<file path="src/rtl/baud_pkg.sv">
// Shared baud-rate settings and the divisor type used by the UART RX/TX
// and the configuration registers.
package baud_pkg;

  localparam int unsigned SYS_CLK_HZ   = 50_000_000;
  localparam int unsigned DIV_INT_W    = 16;
  localparam int unsigned DIV_FRAC_W   = 4;
  localparam int unsigned DEFAULT_DIV  = 163;
  localparam int unsigned DEFAULT_FRAC = 0;
  localparam int unsigned OVERSAMPLE   = 16;

  typedef struct packed {
    logic [DIV_INT_W-1:0]  div_int;
    logic [DIV_FRAC_W-1:0] div_frac;
  } baud_div_t;

  function automatic baud_div_t baud_div_default();
    baud_div_t d;
    d.div_int  = DIV_INT_W'(DEFAULT_DIV);
    d.div_frac = DIV_FRAC_W'(DEFAULT_FRAC);
    return d;
  endfunction

endpackage

</file>
<file path="src/rtl/baud_gen_prog.sv">
// Fractional, runtime-programmable baud generator: oversample tick, bit tick,
// shadowed divisor with switchover on period boundaries, and phase resync.
module baud_gen_prog #(
  parameter int unsigned N_BITS       = baud_pkg::DIV_INT_W,
  parameter int unsigned N_FRAC       = baud_pkg::DIV_FRAC_W,
  parameter int unsigned OVERSAMPLE   = baud_pkg::OVERSAMPLE,
  parameter int unsigned DEFAULT_DIV  = baud_pkg::DEFAULT_DIV,
  parameter int unsigned DEFAULT_FRAC = baud_pkg::DEFAULT_FRAC
) (
  input  logic              clock,
  input  logic              reset,
  input  logic              enable,
  input  logic              sync,
  input  logic [N_BITS-1:0] div_int,
  input  logic [N_FRAC-1:0] div_frac,
  input  logic              div_load,
  output logic              tick,
  output logic              bit_tick,
  output logic              div_pending
);

  localparam int unsigned       OS_W     = $clog2(OVERSAMPLE);
  localparam logic [N_BITS-1:0] DEF_INT  = (DEFAULT_DIV == 0) ? N_BITS'(1) : N_BITS'(DEFAULT_DIV);
  localparam logic [N_FRAC-1:0] DEF_FRAC = N_FRAC'(DEFAULT_FRAC);
  localparam logic [OS_W-1:0]   OS_LAST  = OS_W'(OVERSAMPLE - 1);

  // cnt is one bit wider so that last = max_int - 1 + carry still fits
  logic [N_BITS:0]   cnt_q, cnt_d;
  logic [N_FRAC-1:0] acc_q, acc_d;
  logic              ext_q, ext_d;
  logic [OS_W-1:0]   os_q, os_d;
  logic [N_BITS-1:0] act_int_q, act_int_d;
  logic [N_FRAC-1:0] act_frac_q, act_frac_d;
  logic [N_BITS-1:0] shd_int_q, shd_int_d;
  logic [N_FRAC-1:0] shd_frac_q, shd_frac_d;
  logic              pend_q, pend_d;
  logic              tick_q, tick_d;
  logic              bit_q, bit_d;

  logic [N_BITS-1:0] ld_int_s;
  logic [N_BITS:0]   last_s;
  logic [N_FRAC:0]   sum_s;
  logic              term_s;

  // Terminal-count and fractional-carry arithmetic
  always_comb begin
    ld_int_s = (div_int == '0) ? N_BITS'(1) : div_int;
    last_s   = {1'b0, act_int_q} + {{N_BITS{1'b0}}, ext_q} - (N_BITS + 1)'(1);
    sum_s    = {1'b0, acc_q} + {1'b0, act_frac_q};
    term_s   = (cnt_q == last_s);
  end

  // Next-state: sync > apply/terminal > count
  always_comb begin
    cnt_d      = cnt_q;
    acc_d      = acc_q;
    ext_d      = ext_q;
    os_d       = os_q;
    act_int_d  = act_int_q;
    act_frac_d = act_frac_q;
    pend_d     = pend_q;
    tick_d     = 1'b0;
    bit_d      = 1'b0;

    if (div_load) begin
      shd_int_d  = ld_int_s;
      shd_frac_d = div_frac;
      pend_d     = 1'b1;
    end else begin
      shd_int_d  = shd_int_q;
      shd_frac_d = shd_frac_q;
    end

    if (sync) begin
      cnt_d = '0;
      acc_d = '0;
      ext_d = 1'b0;
      os_d  = '0;
      if (div_load || pend_q) begin
        act_int_d  = shd_int_d;
        act_frac_d = shd_frac_d;
        pend_d     = 1'b0;
      end else begin
        pend_d = pend_q;
      end
    end else if (!enable) begin
      // Idle apply takes the shadow as it stood; a same-cycle load stays pending
      if (pend_q) begin
        cnt_d      = '0;
        acc_d      = '0;
        ext_d      = 1'b0;
        os_d       = '0;
        act_int_d  = shd_int_q;
        act_frac_d = shd_frac_q;
        pend_d     = div_load;
      end else begin
        cnt_d = cnt_q;
      end
    end else if (term_s) begin
      tick_d = 1'b1;
      bit_d  = (os_q == OS_LAST);
      if (div_load || pend_q) begin
        cnt_d      = '0;
        acc_d      = '0;
        ext_d      = 1'b0;
        os_d       = '0;
        act_int_d  = shd_int_d;
        act_frac_d = shd_frac_d;
        pend_d     = 1'b0;
      end else begin
        cnt_d = '0;
        acc_d = sum_s[N_FRAC-1:0];
        ext_d = sum_s[N_FRAC];
        os_d  = (os_q == OS_LAST) ? '0 : os_q + OS_W'(1);
      end
    end else begin
      cnt_d = cnt_q + (N_BITS + 1)'(1);
    end
  end

  // State register with synchronous reset to the default divisor
  always_ff @(posedge clock) begin
    if (reset) begin
      cnt_q      <= '0;
      acc_q      <= '0;
      ext_q      <= 1'b0;
      os_q       <= '0;
      act_int_q  <= DEF_INT;
      act_frac_q <= DEF_FRAC;
      shd_int_q  <= DEF_INT;
      shd_frac_q <= DEF_FRAC;
      pend_q     <= 1'b0;
      tick_q     <= 1'b0;
      bit_q      <= 1'b0;
    end else begin
      cnt_q      <= cnt_d;
      acc_q      <= acc_d;
      ext_q      <= ext_d;
      os_q       <= os_d;
      act_int_q  <= act_int_d;
      act_frac_q <= act_frac_d;
      shd_int_q  <= shd_int_d;
      shd_frac_q <= shd_frac_d;
      pend_q     <= pend_d;
      tick_q     <= tick_d;
      bit_q      <= bit_d;
    end
  end

  assign tick        = tick_q;
  assign bit_tick    = bit_q;
  assign div_pending = pend_q;

endmodule

</file>
<file path="config.mk">
export PLATFORM = ihp-sg13g2
export DESIGN_NAME = baud_gen_prog
export DESIGN_NICKNAME = d
export VERILOG_FILES = /design/src/rtl/baud_pkg.sv /design/src/rtl/baud_gen_prog.sv
export SDC_FILE = /design/constraint.sdc
export NUM_CORES = 1
export LEC_CHECK = 0
export BUFFER_PORTS_ARGS = -buffer_cell sg13g2_buf_2
export CAP_MARGIN = 15
export CELL_PAD_IN_SITES_DETAIL_PLACEMENT = 1
export CELL_PAD_IN_SITES_GLOBAL_PLACEMENT = 1
export CORE_ASPECT_RATIO = 0.6
export CORE_MARGIN = 24
export CORE_UTILIZATION = 30
export CTS_CLUSTER_DIAMETER = 100
export CTS_CLUSTER_SIZE = 7
export DETAILED_ROUTE_END_ITERATION = 8
export PLACE_DENSITY_LB_ADDON = 0.1
export SLEW_MARGIN = 20
export SYNTH_ARGS = -nofsm -noshare
export SYNTH_HDL_FRONTEND = slang
export SYNTH_SLANG_ARGS = --single-unit
</file>
<file path="constraint.sdc">
create_clock -name clock -period 1.9 [get_ports clock]
set_input_delay 0.095 -clock clock [delete_from_list [all_inputs] [get_ports clock]]
set_output_delay 0.095 -clock clock [all_outputs]
set_load 0.05 [all_outputs]
</file>
==> results.cfg, run 1 <==
[grt]
grt_pass1_wl_um = 26800
grt.overflow.total = 0
grt.busiest_layer = Metal2
grt_usage = 0.0533
grt_max_degree = 17
grtUsagemetal4 = 0.000102
use_metal2 = 0.114
grt_pass1_vias = 4243
antenna_found_initial = 0
use_metal3 = 0.100

[timing]
finalCritPeriodShare = 1.00
setup_tns_ns = -0.0294
fanout_violations = 1
maxSlewHeadroom = 0.801
finalHoldViolCount = 0
hold_ws_ns = 0.0198
fin_ws_ns = -0.00848
layout_min_cycle_time_ns = 1.91
rsz0062_at_grt = true
worst_pin_slew_ns = 0.498
fmaxAchievable_mhz = 524
setup_viol = 5
fin_worst_skew_ns = 0.00423
slew_viol_final = 0

[synth]
synth.cell_area_mm2 = 0.00770
synthTopCellsByArea = dfrbpq_1, a21oi_1, nand2_1
seq_area_frac_synth = 0.439
ys_warn_count = 1
post_synth_num_cell_types = 36
syn_avg_cell_area_um2 = 15.7
synth_seq_cells = 69
synth_area_leader_cell = dfrbpq_1
synth_flop_cell = dfrbpq_1
synth_cells = 490
synth.top_cell.area_share = 0.439

[power_and_ir_drop]
power_density_mw_per_mm2 = 415
p_sw_frac = 0.179
p_seq_frac = 0.488
intPower_mw = 3.42
p_leak_nw = 938
combinationalPowerShare = 0.073
p_switching_mw = 0.745
irDropWorstVdd_mv = 6.94
pwr-share-clk = 0.439
totalPowerFinal_mw = 4.16

[final_layout]
multi_input_area_mm2 = 0.00394
nets = 687
layout-drive-gt1-share = 0.146
utilization = 0.400
num-fill-cells = 1757
area_delta_synth_final_pct = 30.0
final_area_mm2 = 0.0100
n_antenna_cell = 0
seq_area_mm2 = 0.00338

[detailed_routing]
drc = 0
metal4_wirelength_um = 160
routed-wl-metal3_um = 8840
drt-pass1-iter-count = 4
wl_metal2_um = 8340
drt_iter0_drc = 148
viasPerCell = 5.80
wire_per_inst_um = 25.9
ant_nets = 0
vias = 3889
wirelength_um = 17400

[run_status]
status = finished, violations left
violations = fanout limit, setup timing

[die]
start_util = 0.308
dieArea_mm2 = 0.0439
fp-row-count = 32
fp.dieW_um = 255
die_h_um = 172
boundaryPins = 28
nWellTaps = 0
core_mm2 = 0.0250

[clock_tree]
cts_buffer_depth = 2
insertion_delay_ns = 0.30
h-tree-depth = 4
clockRootBuffer = buf_8
cts_made_buffers = 17
clk_pin_slew_ns = 0.03
cts.sinks = 69
cts_tree = built

[place]
hpwl_um = 13300
io_buffers = 27
gp_congestion = 0.483
placed_cell_area_mm2 = 0.00846

[setup_path]
crit_top_cell = buf_1
worstPathCellList = buf_1 > nor4_2 > nand3_1 > or4_1 > nand4_1 > and4_2 > a21oi_2 > buf_1 > buf_8 > or3_1 > a21oi_1
critPathCaptureType = flop
slowest_stage = or4_1
critPathMaxStageDelay_ns = 0.25
worstPathMaxFanout = 8
start_kind = flop
worstPathRequired_ns = 2.07
cp.arrival_ns = 2.08
crit_type = reg2reg

[worst_hold_path]
worstHoldPathType = in2reg

[run]
maxCapViolCount = 0
## final cells by class
type,instances,area share
clock buffer,17,0.0748
clock inverter,11,0.00598
inverter,13,0.00725
multi-input combinational,368,0.393
sequential,69,0.338
tie,69,0.0500
timing repair buffer,124,0.131
## synth_stat cells, drive strengths merged (14+ instances only)
library cell	instances
o21ai	33
or3	20
nand3	19
or2	16
a21oi	42
nor4	22
xnor2	20
nand2	43
dfrbpq	69
nand2b	21
buf	39
nor2	31
nor3	14
a22oi	23
## per-layer routing
| layer | up-vias | share of wire |
|---|---|---|
| Metal5 | - | 0.00086 |
| Metal4 | 2 | 0.0092 |
| Metal3 | 41 | 0.51 |
| Metal2 | 1781 | 0.48 |
| Metal1 | 2065 | - |
## per-stage QoR
stage | instances | setup slack [ns]
2_1_floorplan | 558 | 0.144
3_3_place_gp | 597 | -0.0739
3_5_place_dp | 597 | -0.126
4_1_cts | 650 | 0.00260
5_1_grt | 671 | -0.125
6_report | 671 | -0.00848
## cells by family after synthesis
family / Yosys count / synth area share
AND/OR/NAND/NOR: 218 / 0.273
AO/OA/AOI/OAI: 110 / 0.143
flip-flops: 69 / 0.439
buffers and inverters: 52 / 0.0655
XOR/XNOR: 33 / 0.0622
multiplexers: 7 / 0.0165
other: 1 / 0.000942
## registers in the layout, summed over array words and instances (netlist names)
name,flops
acc_q,4
act_frac_q,4
act_int_q,16
bit_tick,1
cnt_q,17
div_pending,1
ext_q,1
os_q,4
shd_frac_q,4
shd_int_q,16
tick,1
## worst paths after layout
path / start / cells past startpoint / slack (ns) / end
worst min-delay path: div_int[12] / 3 / 0.02 / shd_int_q[12]$_SDFF_PP0_
worst min register to register: shd_int_q[9]$_SDFF_PP0_ / 2 / 0.31 / shd_int_q[9]$_SDFF_PP0_
worst max-delay path: act_int_q[1]$_SDFFE_PP1P_ / 11 / -0.008 / act_frac_q[0]$_SDFFE_PP0P_
worst max register to register: act_int_q[1]$_SDFFE_PP1P_ / 11 / -0.008 / act_frac_q[0]$_SDFFE_PP0P_
## critical path: cells and delay by family, from the launching register on
kind / cells / cell delay, ns
simple gates: 6 / 1.13
compound gates: 2 / 0.18
flops: 1 / 0.19
buf+inv: 3 / 0.27
## placed cells by master, fill, tap and decap left out, types with 21 or more instances in the layout
master | Yosys | routed
a21oi_1 | 40 | 37
nand2b_1 | 21 | 21
buf_1 | 23 | 66
buf_2 | 4 | 33
tiehi | 1 | 69
a22oi_1 | 23 | 23
nand2_1 | 42 | 42
dfrbpq_1 | 69 | 67
o21ai_1 | 33 | 33
inv_1 | 12 | 23
## power by group through the flow
stage	Combinational, mW	Sequential (mW)	Clock, mW
after detailed placement	0.261	2.05	0
after global placement	0.257	2.04	0
final	0.305	2.03	1.83
after CTS	0.282	2.03	1.87
after floorplan	0.176	2.04	0
after global routing	0.340	2.03	1.94
## what timing repair did
item / in CTS / in global routing
setup buffers: 11 / 24
hold endpoints to repair: 14 / 0
pin swaps: 4 / 37
hold buffers: 14 / 0
gates cloned: 0 / 0
setup endpoints to repair: 30 / 46
gates resized for setup: 2 / 33
Power figures use the tool's default switching activity.
==> inputs of run 2 (changes only) <==
--- a/config.mk
+++ b/config.mk
@@ -15,7 +15,7 @@
 export CTS_CLUSTER_DIAMETER = 100
 export CTS_CLUSTER_SIZE = 7
 export DETAILED_ROUTE_END_ITERATION = 8
-export PLACE_DENSITY_LB_ADDON = 0.1
+export PLACE_DENSITY = 0.63
 export SLEW_MARGIN = 20
 export SYNTH_ARGS = -nofsm -noshare
 export SYNTH_HDL_FRONTEND = slang
==> run 2 against run 1 <==
  * The run ends with fanout limit unresolved
  * Via count shrank 0.82%
  * Maximum frequency grew 4.0%
  * Utilization shrank 1.4 points
  * Count of clock-buffer cells in the layout is the same
  * Routed wire length shrank 0.88%
  * Combinational power shrank 6%
  * Clock power is essentially flat
  * Critical path type unchanged
==> results.cfg, run 2 (synthesized netlist as in run 1, its figures left out) <==
[run_status]
status = finished, violations left
violations = fanout limit

[timing]
worst_pin_slew_ns = 0.525
setup_viol = 0
fin_worst_skew_ns = 0.00312
fanout_violations = 1
fin_ws_ns = 0.0652
maxSlewHeadroom = 0.791
hold_ws_ns = 0.0201
setup_tns_ns = 0
slew_viol_final = 0
finalCritPeriodShare = 0.966
fmaxAchievable_mhz = 545
finalHoldViolCount = 0
layout_min_cycle_time_ns = 1.83

[clock_tree]
cts.sinks = 69
cts_tree = built
clockRootBuffer = buf_8
cts_buffer_depth = 2
cts_made_buffers = 17
h-tree-depth = 4
clk_pin_slew_ns = 0.03
insertion_delay_ns = 0.29

[worst_hold_path]
hold_start = div_int[12]
min_to = shd_int_q[12]$_SDFF_PP0_
worstHoldPathType = in2reg
min_path_cells = 3

[detailed_routing]
drc = 0
wire_per_inst_um = 26.3
viasPerCell = 5.89
vias = 3857
ant_nets = 0
drt_iter0_drc = 210
drt-pass1-iter-count = 4
wirelength_um = 17200

[setup_path]
worstPathMaxFanout = 8
crit_path_start = act_int_q[3]$_SDFFE_PP0P_
reg2regPathDepth = 11
rr_startpoint = act_int_q[3]$_SDFFE_PP0P_
rrSetupSlack_ns = 0.07
start_kind = flop
cp.arrival_ns = 2.01
crit_type = reg2reg
r2r_end = act_frac_q[1]$_SDFFE_PP0P_
critPathCaptureType = flop
worstPathRequired_ns = 2.07

[final_layout]
n_antenna_cell = 0
reg_top3 = cnt_q (17), act_int_q (16), shd_int_q (16)
num-fill-cells = 1777
final_cell_mix = tiehi, dfrbpq_1, buf_1
layout-drive-gt1-share = 0.133
final_common_cell = tiehi
largest_register_ffs = 17
area_delta_synth_final_pct = 25.4
regMostFlops = cnt_q
nets = 671

[grt]
grt.overflow.total = 0
antenna_found_initial = 0
grt_pass1_vias = 4110
grt_usage = 0.0530
grt_pass1_wl_um = 26900
grt_max_degree = 17

[power_and_ir_drop]
power_density_mw_per_mm2 = 429
p_leak_nw = 949
totalPowerFinal_mw = 4.14
irDropWorstVdd_mv = 6.85

[die]
fp-row-count = 32
core_mm2 = 0.0250
start_util = 0.308
die_h_um = 172
dieArea_mm2 = 0.0439
fp.dieW_um = 255
nWellTaps = 0
boundaryPins = 28

[place]
pre_cts_slack_ns = -0.0284
gp_congestion = 0.481
io_buffers = 27
hpwl_um = 12900

[run]
maxCapViolCount = 0
## run 2: changes by cell type in the layout (fill, tap and decap cells not counted), sizes merged
cell,change
buf,-14
dlygate4sd3,-2
## run 2: layout make-up
class | count | area, um2 | area share
tie cells | 69 | 501 | 0.0518
clock buffers | 17 | 749 | 0.0776
multi-input cells | 368 | 3850 | 0.399
inverters | 13 | 72.6 | 0.00751
repair buffers | 108 | 1030 | 0.107
flip-flops and latches | 69 | 3390 | 0.351
clock inverters | 11 | 59.9 | 0.00620
## run 2: power by group
part           internal [mW]  switching [mW]
Clock                   1.28           0.547
Sequential              2.01          0.0280
Combinational          0.121           0.165
Total                   3.40           0.740
## run 2: worst max path at each step
stage | end | slack (ns) | depth (start not counted)
after floorplan | cnt_q[14]$_SDFFE_PP0P_ | 0.14 | 12
after global placement | acc_q[1]$_SDFFE_PP0P_ | 0.02 | 9
after detailed placement | act_frac_q[2]$_SDFFE_PP0P_ | -0.03 | 10
after CTS | act_frac_q[2]$_SDFFE_PP0P_ | 0.009 | 11
after global routing | act_frac_q[1]$_SDFFE_PP0P_ | -0.03 | 11
final | act_frac_q[1]$_SDFFE_PP0P_ | 0.07 | 11
## run 2: stage by stage
step                cells  area (um2)   util
detailed placement    592        8390  0.335
finish                655        9660  0.386
global route          655        9660  0.386
CTS                   636        9450  0.378
global placement      592        8390  0.335
floorplan             558        8200      -
## run 2: routing by layer
layer	vias to the layer above	global-route usage	routed length, um
Metal5	-	0	0
Metal4	0	0.000920	320
Metal3	57	0.0932	8220
Metal2	1766	0.121	8670
Metal1	2034	-	-
## run 2: critical path, stage by stage (launching register included)
cell and delay, ns:
dfrbpq_2 0.21, nor4_2 0.20, buf_2 0.13, nand4_1 0.11
xnor2_1 0.16, a221oi_1 0.11, and4_2 0.25, a21oi_2 0.14
buf_8 0.12, buf_1 0.07, or3_1 0.13, a21oi_1 0.06
## run 2: repair_timing
| action | in CTS | in global routing |
|---|---|---|
| hold buffers | 12 | 0 |
| setup endpoints to repair | 16 | 46 |
| endpoints found under the hold margin | 12 | 0 |
| resized for setup | 3 | 16 |
| pin swaps | 4 | 17 |
| setup buffers | 4 | 19 |
| cloned | 0 | 0 |
==> inputs of run 3 (changes only) <==
--- a/config.mk
+++ b/config.mk
@@ -15,7 +15,9 @@
 export CTS_CLUSTER_DIAMETER = 100
 export CTS_CLUSTER_SIZE = 7
 export DETAILED_ROUTE_END_ITERATION = 8
+export MAX_ROUTING_LAYER = Metal4
 export PLACE_DENSITY = 0.63
+export RECOVER_POWER = 100
 export SLEW_MARGIN = 20
 export SYNTH_ARGS = -nofsm -noshare
 export SYNTH_HDL_FRONTEND = slang
==> run 3 against run 2 <==
  * The run still ends with fanout limit unresolved
  * Via count is 0.47% lower
  * Count of clock-buffer cells in the layout stayed put
  * Global-route usage increased by 2.1 points
  * Clock skew is 0.00079 ns higher
  * First-iteration DRC count grew 13%
  * Routed wire length fell by 0.67%
==> results.cfg, run 3 (synthesized netlist as in run 1, its figures left out) <==
[timing]
finalHoldViolCount = 0
slew_viol_final = 0
fmaxAchievable_mhz = 543
fin_worst_skew_ns = 0.00390
setup_viol = 0
setup_tns_ns = 0
worst_pin_slew_ns = 0.518
maxSlewHeadroom = 0.793
layout_min_cycle_time_ns = 1.84
finalCritPeriodShare = 0.969
fanout_violations = 1
hold_ws_ns = 0.0208

[power_and_ir_drop]
p_switching_mw = 0.742
p_sw_frac = 0.179
combinationalPowerShare = 0.069
pwr-share-clk = 0.441
intPower_mw = 3.40
p_seq_frac = 0.490
power_density_mw_per_mm2 = 430
irDropWorstVdd_mv = 6.41
p_leak_nw = 949

[detailed_routing]
wirelength_um = 17100
vias = 3839
drt-pass1-iter-count = 4
ant_nets = 0
viasPerCell = 5.87
drc = 0
wire_per_inst_um = 26.1
drt_iter0_drc = 238

[die]
fp.dieW_um = 255
die_h_um = 172
dieArea_mm2 = 0.0439
fp-row-count = 32
start_util = 0.308
nWellTaps = 0
core_mm2 = 0.0250
boundaryPins = 28

[grt]
antenna_found_initial = 0
grt_pass1_wl_um = 27000
use_metal3 = 0.0933
use_metal2 = 0.121
grt_pass1_vias = 4137
grt.busiest_layer = Metal2
grt_usage = 0.0737
grt_max_degree = 17
grtUsagemetal4 = 0.000920
grt.overflow.total = 0

[run_status]
violations = fanout limit
status = finished, violations left

[final_layout]
regMostFlops = cnt_q
layout-drive-gt1-share = 0.122
num-fill-cells = 1780
reg_top3 = cnt_q (17), act_int_q (16), shd_int_q (16)
final_common_cell = tiehi
utilization = 0.386
largest_register_ffs = 17
area_delta_synth_final_pct = 25.2
finalNonFillerCells = 654
n_antenna_cell = 0
final_cell_mix = tiehi, dfrbpq_1, buf_1
nets = 670

[clock_tree]
cts_made_buffers = 17
h-tree-depth = 4
clk_pin_slew_ns = 0.03
cts_tree = built
clockRootBuffer = buf_8
cts.sinks = 69
cts_buffer_depth = 2
insertion_delay_ns = 0.29

[setup_path]
worstPathRequired_ns = 2.07
critPathCaptureType = flop
start_kind = flop
cp.arrival_ns = 2.01
worstPathMaxFanout = 8
crit_type = reg2reg

[worst_hold_path]
worstHoldPathType = in2reg

[place]
io_buffers = 27
hpwl_um = 12900
gp_congestion = 0.592
dp_cells = 592

[run]
maxCapViolCount = 0
[run 3: changes by cell type in the layout (fill, tap and decap cells not counted)]
| cell | before | now |
|---|---|---|
| dfrbpq_1 | 61 | 63 |
| dfrbpq_2 | 8 | 6 |
| buf_1 | 57 | 62 |
| buf_2 | 33 | 27 |
| nor4_2 | 5 | 6 |
| nor4_1 | 17 | 16 |
[run 3: layer usage]
layer,wire [um],vias to the layer above,share of wire
Metal1,-,2033,-
Metal2,8530,1746,0.50
Metal3,8200,60,0.48
Metal4,366,0,0.021
Metal5,0,-,0
[run 3: worst max-delay path: stages (launching register included)]
cell	delay [ns]
dfrbpq_2	0.21
buf_1	0.09
nor4_2	0.14
buf_2	0.13
nand4_1	0.12
xnor2_1	0.15
a221oi_1	0.10
and4_2	0.26
a21oi_2	0.14
buf_8	0.12
buf_1	0.07
or3_1	0.13
a21oi_1	0.06
[run 3: repair_timing]
| action | CTS | global route |
|---|---|---|
| hold buffers | 12 | 0 |
| gates resized for setup | 3 | 15 |
| setup endpoints to repair | 16 | 46 |
| endpoints found under the hold margin | 12 | 0 |
| setup buffers | 4 | 18 |
| pin swaps | 4 | 17 |
[run 3: area by class of cell]
cell class	instances	area (um2)	area share
clock buffer	17	749	0.0777
clock inverter	11	59.9	0.00621
inverter	13	72.6	0.00752
multi-input combinational	368	3860	0.400
sequential	69	3390	0.351
tie	69	501	0.0519
timing repair buffer	107	1010	0.105
[run 3: per-stage QoR]
stage	power [mW]	cell area, um2	setup slack, ns
finish	4.14	9650	0.0597
global route	4.28	9650	-0.0702
CTS	4.17	9450	0.00863
detailed placement	2.30	8390	-0.0284
global placement	2.29	8390	0.0161
floorplan	2.21	8200	0.144
[run 3: path summary, 6_finish.rpt]
check	to	start	depth (start not counted)	slack, ns
max	act_frac_q[1]$_SDFFE_PP0P_	act_int_q[1]$_SDFFE_PP1P_	12	0.06
min	shd_int_q[12]$_SDFF_PP0_	div_int[12]	3	0.02
max reg2reg	act_frac_q[1]$_SDFFE_PP0P_	act_int_q[1]$_SDFFE_PP1P_	12	0.06
min reg2reg	shd_int_q[15]$_SDFF_PP0_	shd_int_q[15]$_SDFF_PP0_	2	0.31
[run 3: power by group through the flow]
stage                     Sequential (mW)  Clock (mW)  Combinational, mW
after floorplan                      2.04           0              0.176
after global placement               2.05           0              0.243
after detailed placement             2.05           0              0.249
after CTS                            2.03        1.87              0.268
after global routing                 2.04        1.93              0.318
final                                2.03        1.83              0.284
